<file path="src/rtl/udp_recv.sv">
`default_nettype none
// ---------------------------------------------------------------------------
// udp_recv: strips the 8-byte UDP header, filters on destination port and
// forwards payload beats with source/port/length metadata.
// Revision: 1.0
// ---------------------------------------------------------------------------
module udp_recv #(
   parameter logic [15:0] LOCAL_PORT = 16'h0400,
   parameter bit          FILTER_EN  = 1'b1
) (
   input  logic        clk,
   input  logic        reset,
   input  logic [31:0] data_in,
   input  logic        data_valid_in,
   input  logic [3:0]  data_keep_in,
   input  logic        data_last_in,
   output logic        data_ready_out,
   input  logic [31:0] ip_addr_in,
   output logic [31:0] data_out,
   output logic        data_valid_out,
   output logic [3:0]  data_keep_out,
   output logic        data_last_out,
   input  logic        data_ready_in,
   output logic [31:0] ip_addr_out,
   output logic [15:0] src_port_out,
   output logic [15:0] dest_port_out,
   output logic [15:0] length_out,
   output logic [15:0] pkt_count,
   output logic [15:0] drop_count
);

   localparam logic [1:0] S_HDR0    = 2'd0;
   localparam logic [1:0] S_HDR1    = 2'd1;
   localparam logic [1:0] S_PAYLOAD = 2'd2;
   localparam logic [1:0] S_DROP    = 2'd3;

   logic [1:0]  state_q, state_d;
   logic [15:0] src_port_q, dst_port_q, len_q;
   logic [31:0] ip_q;
   logic        meta_pend_q;
   logic [31:0] dout_q, ip_out_q;
   logic [3:0]  keep_q;
   logic        last_q, vout_q;
   logic [15:0] src_out_q, dst_out_q, len_out_q, pkt_q, drop_q;

   logic        ready_int, in_xfer, out_free, hdr_drop, meta_load, pkt_inc, drop_inc;
   logic [15:0] pay_len;

   assign out_free  = ~vout_q | data_ready_in;
   assign ready_int = (state_q == S_PAYLOAD) ? out_free : 1'b1;
   assign in_xfer   = data_valid_in & ready_int;
   assign hdr_drop  = (data_in[31:16] < 16'd8) | (FILTER_EN & (dst_port_q != LOCAL_PORT));
   assign pay_len   = data_in[31:16] - 16'd8;
   assign meta_load = in_xfer & (state_q == S_HDR1) & ~data_last_in & ~hdr_drop;
   assign pkt_inc   = in_xfer & data_last_in &
                      (((state_q == S_HDR1) & ~hdr_drop) | (state_q == S_PAYLOAD));
   assign drop_inc  = in_xfer & (((state_q == S_HDR0) & data_last_in) |
                                 ((state_q == S_HDR1) & hdr_drop));

   always_comb begin
      state_d = state_q;
      if (in_xfer) begin
         case (state_q)
            S_HDR0:    state_d = data_last_in ? S_HDR0 : S_HDR1;
            S_HDR1: begin
               if (data_last_in)  state_d = S_HDR0;
               else if (hdr_drop) state_d = S_DROP;
               else               state_d = S_PAYLOAD;
            end
            S_PAYLOAD,
            S_DROP:    if (data_last_in) state_d = S_HDR0;
            default:   state_d = S_HDR0;
         endcase
      end
   end

   always_ff @(posedge clk or posedge reset) begin
      if (reset) begin
         state_q     <= S_HDR0;
         src_port_q  <= '0;
         dst_port_q  <= '0;
         len_q       <= '0;
         ip_q        <= '0;
         meta_pend_q <= 1'b0;
         dout_q      <= '0;
         keep_q      <= '0;
         last_q      <= 1'b0;
         vout_q      <= 1'b0;
         ip_out_q    <= '0;
         src_out_q   <= '0;
         dst_out_q   <= '0;
         len_out_q   <= '0;
         pkt_q       <= '0;
         drop_q      <= '0;
      end else begin
         state_q <= state_d;
         if (in_xfer && state_q == S_HDR0) begin
            src_port_q <= data_in[31:16];
            dst_port_q <= data_in[15:0];
            ip_q       <= ip_addr_in;
         end
         // Metadata may not change under a held output beat of the previous
         // datagram, so it is parked until the output register frees up.
         if (meta_load && out_free) begin
            ip_out_q    <= ip_q;
            src_out_q   <= src_port_q;
            dst_out_q   <= dst_port_q;
            len_out_q   <= pay_len;
            meta_pend_q <= 1'b0;
         end else if (meta_load) begin
            len_q       <= pay_len;
            meta_pend_q <= 1'b1;
         end else if (meta_pend_q && out_free) begin
            ip_out_q    <= ip_q;
            src_out_q   <= src_port_q;
            dst_out_q   <= dst_port_q;
            len_out_q   <= len_q;
            meta_pend_q <= 1'b0;
         end
         if (in_xfer && state_q == S_PAYLOAD) begin
            dout_q <= data_in;
            keep_q <= data_keep_in;
            last_q <= data_last_in;
            vout_q <= 1'b1;
         end else if (data_ready_in) begin
            vout_q <= 1'b0;
         end
         if (pkt_inc)  pkt_q  <= pkt_q + 16'd1;
         if (drop_inc) drop_q <= drop_q + 16'd1;
      end
   end

   assign data_ready_out = ~reset & ready_int;
   assign data_out       = dout_q;
   assign data_valid_out = vout_q;
   assign data_keep_out  = keep_q;
   assign data_last_out  = last_q;
   assign ip_addr_out    = ip_out_q;
   assign src_port_out   = src_out_q;
   assign dest_port_out  = dst_out_q;
   assign length_out     = len_out_q;
   assign pkt_count      = pkt_q;
   assign drop_count     = drop_q;

endmodule
`default_nettype wire

</file>
<file path="config.mk">
export PLATFORM = asap7
export DESIGN_NAME = udp_recv
export DESIGN_NICKNAME = d
export VERILOG_FILES = /design/src/rtl/udp_recv.sv
export SDC_FILE = /design/constraint.sdc
export NUM_CORES = 1
export LEC_CHECK = 0
export BUFFER_PORTS_ARGS = -buffer_cell BUFx2_ASAP7_75t_R
export CAP_MARGIN = 30
export CORE_MARGIN = 2.5
export CORE_UTILIZATION = 51
export CORNER = TC
export CTS_CLUSTER_DIAMETER = 30
export CTS_CLUSTER_SIZE = 40
export DETAILED_ROUTE_END_ITERATION = 8
export GPL_ROUTABILITY_DRIVEN = 0
export HOLD_SLACK_MARGIN = 6.0
export PLACE_DENSITY = 0.74
export SLEW_MARGIN = 15
export SYNTH_ARGS = -nofsm -noshare
export SYNTH_HDL_FRONTEND = slang
export SYNTH_SLANG_ARGS = --single-unit
</file>
<file path="constraint.sdc">
# times in ps, capacitances in fF
create_clock -name clk -period 990 [get_ports clk]
set_clock_uncertainty 15 [all_clocks]
set_input_delay 99 -clock clk [delete_from_list [all_inputs] [get_ports clk]]
set_output_delay 99 -clock clk [all_outputs]
set_load 10 [all_outputs]
</file>
### After elaboration in Yosys (flattened, before gate mapping)

Cells that the tools add are included.

* flip-flop bits (word level): 233
* input bits: 73
* output and inout bits: 151

* add/sub/neg operators: 3
* $lt $le $gt $ge: 1
* eq/ne operators: 6
* muxes and demuxes: 23
* bitwise operators: 20
* reduce and logical (&&, ||, !) cells: 12

Operators by type and width (number)
* two-way mux 16 bit: 9
* two-way mux 32 bit: 3
* adder 16 x 1 -> 16 bit, second input constant: 2
* less-than comparator 16 x 4 -> 1 bit, second input constant: 1
* != test 16 x 11 -> 1 bit, second input constant: 1
* subtractor 16 x 4 -> 16 bit, second input constant: 1
* AND 1 bit: 11
* two-way mux 1 bit: 8
* one-hot mux 2 bit (3 select lines): 1
* AND reduction 2 bit: 3
* inverter 1 bit: 5
* == test 2 bit, second input constant: 2
* logical AND 1 bit: 4
* two-way mux 2 bit: 2
* OR 1 bit: 4
* nonzero test 2 bit: 2
* nonzero test 3 bit: 1
* == test 2 x 1 -> 1 bit, second input constant: 1
* logical NOT 2 bit: 1
* != test 2 x 1 -> 1 bit, second input constant: 1
* != test 2 bit, second input constant: 1
* OR reduction 2 bit: 1

### Logic depth before layout (Yosys ltp)

Gate-level depths: netlist of the first run.

* depth in word-level cells: 10
* mapped depth: 9
* gate-level depth less buffers: 6

### Least setup slack after synthesis of the first run

OpenSTA, ideal clock, no wires.

* kind: input to output
* start: input port reset
* end: output port data_ready_out
* arrival: 948.5 ps
* data required time: 876.0 ps
* slack: -72.5 ps
* stages on the path: 2
* buffers on the path: 0
* cell sequence: INVx1 > OA21x2

* longest elaborated chain between the ends: 2

RTL lines
* from (decl): RTL line 12 `input logic reset,`
* inverter 1 bit: RTL line 133 `assign data_ready_out = ~reset & ready_int;`
* AND 1 bit: RTL line 133
* to (decl): RTL line 17 `output logic data_ready_out,`

Every way passes these cells.

### Worst setup path in the final report of the first run

* start: register state_q[0]
* end: register ip_out_q[0], in the netlist ip_addr_out[0]

* longest elaborated chain between the ends: 9

RTL lines
* from (decl): RTL line 37 `logic [1:0] state_q, state_d;`
* from (signal assigned): RTL line 96 `state_q <= state_d;`
* == test 2 bit: RTL line 50 `assign ready_int = (state_q == S_PAYLOAD) ? out_free : 1'b1;`
* two-way mux 1 bit: RTL line 50
* AND 1 bit: RTL line 51 `assign in_xfer = data_valid_in & ready_int;`
* AND 1 bit * (3 in a row): RTL line 54 `assign meta_load = in_xfer & (state_q == S_HDR1) & ~data_last_in & ~hdr_drop;`
* logical AND 1 bit: RTL line 104 `if (meta_load && out_free) begin`
* != test 2 x 1 -> 1 bit (no line) / nonzero test 2 bit (equally long branches)
* AND reduction 2 bit (no line)
* to (signal assigned): RTL line 105 `ip_out_q <= ip_q;`
* to (signal assigned): RTL line 114 `ip_out_q <= ip_q;`
* to (decl): RTL line 41 `logic [31:0] dout_q, ip_out_q;`

Every way passes the cells marked *; elsewhere a longest branch is shown, timed or not.
A chain may end at the register's enable or synchronous reset.

==> results.toml, run 1 <==
[floorplanning]
pin_count = 224
die_y_um = 22.4
initial_utilization = 0.523
core-area_um2 = 294
die-area_um2 = 500
die_w_um = 22.4
row_count = 63

[worst_setup_path]
worstPathCellList = "INVx1 -> AND4x1 -> AND4x2 -> OA21x2 -> BUFx6f -> OA21x2"
r2r_setup_slack_ps = 388
crit_required_ps = 1045
crit_path_start_kind = "flip-flop"
crit_slowest_cell = "OA21x2"
path_buf_inv = 2
crit_top_cell = "OA21x2"
max_stage_delay_ps = 84
critPathKind = "flip-flop to flip-flop"
critical_path_peak_fanout = 102
arrival_ps = 657
cpLargestDelayFamily = "simple AND/OR/NAND/NOR gates"
worst_setup_path_end_kind = "flip-flop"

[synth]
synth_fa_ha_area_frac = 0
syn_area_um2 = 154
synth.distinct_cells = 32
synth_xor_area_frac = 0.0390
postSynth.asyncResetShare = 1.00
synth_compound_area_frac = 0.167
syn_inst = 980
synth-simple-area-share = 0.143
syn_area_per_cell_um2 = 0.157
ys_warn_count = 1
synth.ff_latch_count = 233
synth_flop_cell = "DFFASRHQNx1"
seq_area_frac_synth = 0.574
synth_comb_area_leader = "compound AO/OA/AOI/OAI gates"

[clocking]
hold_buffers = 7
cts_sinks = 233
clk_pin_slew_ps = 44
cts_root_buf = "BUFx4"
postCtsSetupBuffers = 0
numCtsBuffers = 9
ctsResizeCount = 0
htreeDepth = 1
cts_buffer_depth = 3
clk_latency_ps = 93
cts_tree = "built"

[place]
dp_cells = 1517
io_buffers = 223
place_hpwl_um = 2510
dp_slack_ps = 418

[layout]
drive_gt1_frac = 0.367
final_common_cell = "BUFx2"
num-nets-final = 1516
syn2layout_area_growth_pct = 20.7
layout_common_cells = "262 x BUFx2, 233 x DFFASRHQNx1, 233 x TIEHIx1"
instances_no_fill = 1568
n_antenna_cell = 0

[timing]
max_slew_margin = 0.0996
setup_slack_ps = 388
period_minus_slack_ps = 602
finalSetupViolations = 0
hold_viol_final = 0
maxSlewViolCount = 0
worst_pin_slew_ps = 288
timing.setup.tns_ps = 0
rsz0062_at_grt = "false"
finalCritPeriodShare = 0.608
fmax_mhz = 1660

[drt]
drt_pass1_iterations = 3
wl_per_cell_um = 2.18
vias = 10332
wl_um = 3420
drt_iter0_markers = 260
vias_per_cell = 6.59
drc_errors = 0
ant_nets = 0

[job]
maxCapViolCount = 0

[global_routing]
grt_max_degree = 129
grt_pass1_vias = 9206
grt_pass1_wl_um = 5170
track_usage = 0.0792
grt-ovfl-total = 0

[pwr]
p_leak_uw = 0.134
powerDensity_nw_per_um2 = 3900
peakVddDrop_v = 0.00203

[outcome]
status = "finished, final reports clean"

[worst_hold_path]
min_path_type = "input port to flip-flop"
## logic make-up (layout without fill, tap and decap cells)
| family | after synthesis | in the layout |
|---|---|---|
| other cells | 1 | 233 |
| flops | 233 | 233 |
| buf+inv | 222 | 452 |
| xor+xnor | 37 | 37 |
| compound gates | 244 | 244 |
| simple gates | 243 | 243 |
## layout make-up
cell class                      instances  area (um2)
Clock buffer                            9        1.36
Clock inverter                          1       0.117
Fill cell                            1563         108
Inverter                              172        7.60
Multi-Input combinational cell        524        53.7
Sequential cell                       233        88.3
Tap cell                              126        3.67
Tie cell                              233        10.2
Timing Repair Buffer                  270        20.7
## worst paths after layout
path,depth (start not counted),end,startpoint
worst min register to register,1,length_out[13]$_DFFE_PP0P_,length_out[13]$_DFFE_PP0P_
min in group asynchronous,3,ip_q[19]$_DFFE_PP0P_,reset
max in group asynchronous,4,drop_count[14]$_DFFE_PP0P_,reset
worst min-delay path,2,dst_port_q[11]$_DFFE_PP0P_,data_in[11]
worst max-delay path,6,ip_addr_out[0]$_DFFE_PP0P_,state_q[0]$_DFFE_PP0P_
worst max register to register,6,ip_addr_out[0]$_DFFE_PP0P_,state_q[0]$_DFFE_PP0P_
## through the flow
step           cell area [um2]  total power [uW]  hold slack (ps)  utilization
3_3_place_gp               180               620             42.2        0.614
2_1_floorplan              164               569             40.3            -
3_5_place_dp               180               622             42.4        0.614
5_1_grt                    186               748             6.06        0.632
6_report                   186               724             10.4        0.632
4_1_cts                    182               725             6.01        0.621
## cell usage after synthesis, types with 4 or more instances
library cell,number,area share
AND2x2,4,0.0023
AND3x1,4,0.0023
AO21x1,17,0.0097
AO22x1,5,0.0043
AO22x2,10,0.0095
AO32x1,13,0.0099
BUFx2,38,0.018
BUFx4f,5,0.0038
BUFx6f,4,0.0038
DFFASRHQNx1,233,0.57
INVx1,172,0.049
NAND2x1,171,0.097
NOR2x1,6,0.0034
OA21x2,185,0.12
OAI21x1,7,0.0053
OR2x2,13,0.0074
OR3x1,15,0.0085
OR4x1,12,0.0080
OR5x1,9,0.0068
XNOR2x1,4,0.0046
XNOR2x2,32,0.033
## where the power goes
| group | total (uW) | switching (uW) | internal, uW |
|---|---|---|---|
| sequential | 334 | 46.7 | 287 |
| combinational | 284 | 177 | 107 |
| clock | 106 | 78.6 | 27.8 |
## registers in the layout (all words and copies together), names as in the netlist, 2 cells and up
name	count
data_keep_out	4
data_out	32
dest_port_out	16
drop_count	16
dst_port_q	16
ip_addr_out	32
ip_q	32
len_q	16
length_out	16
pkt_count	16
src_port_out	16
src_port_q	16
state_q	2
## routing by layer
metal	track usage	wire [um]	vias up
M1	-	-	3781
M2	0.176	1220	5740
M3	0.150	1550	674
M4	0.0384	441	137
M5	0.0261	206	0
M6	0	0	0
M7	0	0	-
No activity file was read; power rests on OpenSTA's default activity.
==> inputs of run 2 (changes only) <==
- clock period: 990 -> 500 ps (I/O delays scaled with it)
==> run 2 against run 1 <==
  * Sequential share of layout area shrank 3.8 points
  * Clock power grew 99%
  * Count of clock-buffer cells in the layout is the same
  * Via count grew 11%
  * Combinational power grew 130%
  * Wire length grew 9.4%
  * Worst setup slack lost 340 ps
  * Cell area grew 8.6%
  * Global-route usage grew 0.87 points
  * Largest power group unchanged
  * Highest routed layer unchanged
==> results.toml, run 2 (synthesis results as in run 1) <==
[layout]
post-route-util = 0.686
n_antenna_cell = 0
layout_common_cells = "477 x BUFx2, 233 x DFFASRHQNx1, 233 x TIEHIx1"
instances_no_fill = 1789
syn2layout_area_growth_pct = 31.0
final_common_cell = "BUFx2"
drive_gt1_frac = 0.451
num-nets-final = 1737

[drt]
wl_um = 3740
wl_m3_um = 1840
route.top_layer_used = "M5"
m4WireLength_um = 511
drt_pass1_iterations = 4
vias_per_cell = 6.38
vias = 11420
wl_per_cell_um = 2.09
wl_m2_um = 1220
drt_iter0_markers = 231
drc_errors = 0
ant_nets = 0

[clocking]
cts_buffer_depth = 3
numCtsBuffers = 9
clk_latency_ps = 93
ctsResizeCount = 0
cts_sinks = 233
cts_root_buf = "BUFx4"
postCtsSetupBuffers = 0
clk_pin_slew_ps = 54
cts_tree = "built"
htreeDepth = 1

[pwr]
p_sw_uw = 625
finalPower_uw = 1520
peakVddDrop_v = 0.00410
switching_share = 0.412
powerDensity_nw_per_um2 = 7530
seq_power_share = 0.436
pwr-share-comb = 0.424
p_int_uw = 892
clkPwrFrac = 0.139
p_leak_uw = 0.149

[floorplanning]
die_y_um = 22.4
die-area_um2 = 500
core-area_um2 = 294
pin_count = 224
die_w_um = 22.4
initial_utilization = 0.523
row_count = 63

[place]
dp_cells = 1524
io_buffers = 223
place_hpwl_um = 2550

[global_routing]
grt_max_degree = 100
grt-ovfl-total = 0
grt_pass1_wl_um = 5790
grt_pass1_vias = 10603
track_usage = 0.0880

[worst_hold_path]
min_path_type = "input port to asynchronous set/reset pin"

[timing]
period_minus_slack_ps = 450
hold_viol_final = 0
finalSetupViolations = 0
maxSlewViolCount = 0
timing.setup.tns_ps = 0
fmax_mhz = 2220
max_slew_margin = 0.139
finalCritPeriodShare = 0.899
rsz0062_at_grt = "false"
worst_pin_slew_ps = 275

[worst_setup_path]
critical_path_peak_fanout = 99
critPathKind = "flip-flop to flip-flop"
crit_path_start_kind = "flip-flop"
crit_required_ps = 555
worst_setup_path_end_kind = "flip-flop"
arrival_ps = 505

[job]
maxCapViolCount = 0

[outcome]
status = "finished, final reports clean"
## run 2: changes by cell type in the layout (fill, tap and decap cells not counted), sizes merged
| cell | change |
|---|---|
| BUF | +221 |
## run 2: path summary, 6_finish.rpt
kind,from,end,slack (ps),depth (start not counted)
setup / recovery,state_q[0]$_DFFE_PP0P_,ip_addr_out[21]$_DFFE_PP0P_,50,7
hold / removal,reset,ip_addr_out[20]$_DFFE_PP0P_,4,5
setup reg to reg,state_q[0]$_DFFE_PP0P_,ip_addr_out[21]$_DFFE_PP0P_,50,7
hold reg to reg,ip_q[20]$_DFFE_PP0P_,ip_addr_out[20]$_DFFE_PP0P_,41,2
max in group asynchronous,reset,drop_count[13]$_DFFE_PP0P_,350,6
min in group clk,data_in[6],data_out[6]$_DFFE_PP0P_,9,5
## run 2: repair_timing
action	4_1_cts	5_1_grt
endpoints found under the setup margin	0	0
hold buffers	241	13
hold endpoints to repair	158	15
## run 2: critical path, cell delays in order, from the launching register on
cell and delay, ps:
DFFASRHQNx1 81, INVx1 30, AND4x1 34, BUFx3 29, AND4x2 41, OA21x2 29, BUFx10 32, OA21x2 53
## run 2: per-stage QoR
stage / setup slack (ps) / cell area (um2) / hold slack [ps]
CTS: 101 / 200 / 6.08
detailed placement: 97.3 / 181 / 42.6
global placement: 98.8 / 181 / 42.4
global route: 63.5 / 202 / 6.73
floorplan: 64.5 / 164 / 40.3
finish: 50.3 / 202 / 3.87
## run 2: final cells by class
class                           instances  area (um2)
Sequential cell                       233        88.3
Inverter                              172        7.60
Multi-Input combinational cell        524        53.7
Clock buffer                            9        1.36
Clock inverter                          1       0.117
Fill cell                            1422        92.4
Tie cell                              233        10.2
Tap cell                              126        3.67
Timing Repair Buffer                  491        36.6
## run 2: layer usage
| layer | track usage | up-vias |
|---|---|---|
| M1 | - | 4224 |
| M2 | 0.186 | 6203 |
| M3 | 0.182 | 834 |
| M4 | 0.0391 | 159 |
| M5 | 0.0217 | 0 |
| M6 | 0 | 0 |
| M7 | 0 | - |
## run 2: power groups by stage
stage	Combinational, uW	Clock [uW]	Sequential, uW
3_3_place_gp	554	0	675
2_1_floorplan	457	0	668
6_report	644	211	662
5_1_grt	669	228	669
4_1_cts	638	215	661
3_5_place_dp	557	0	676
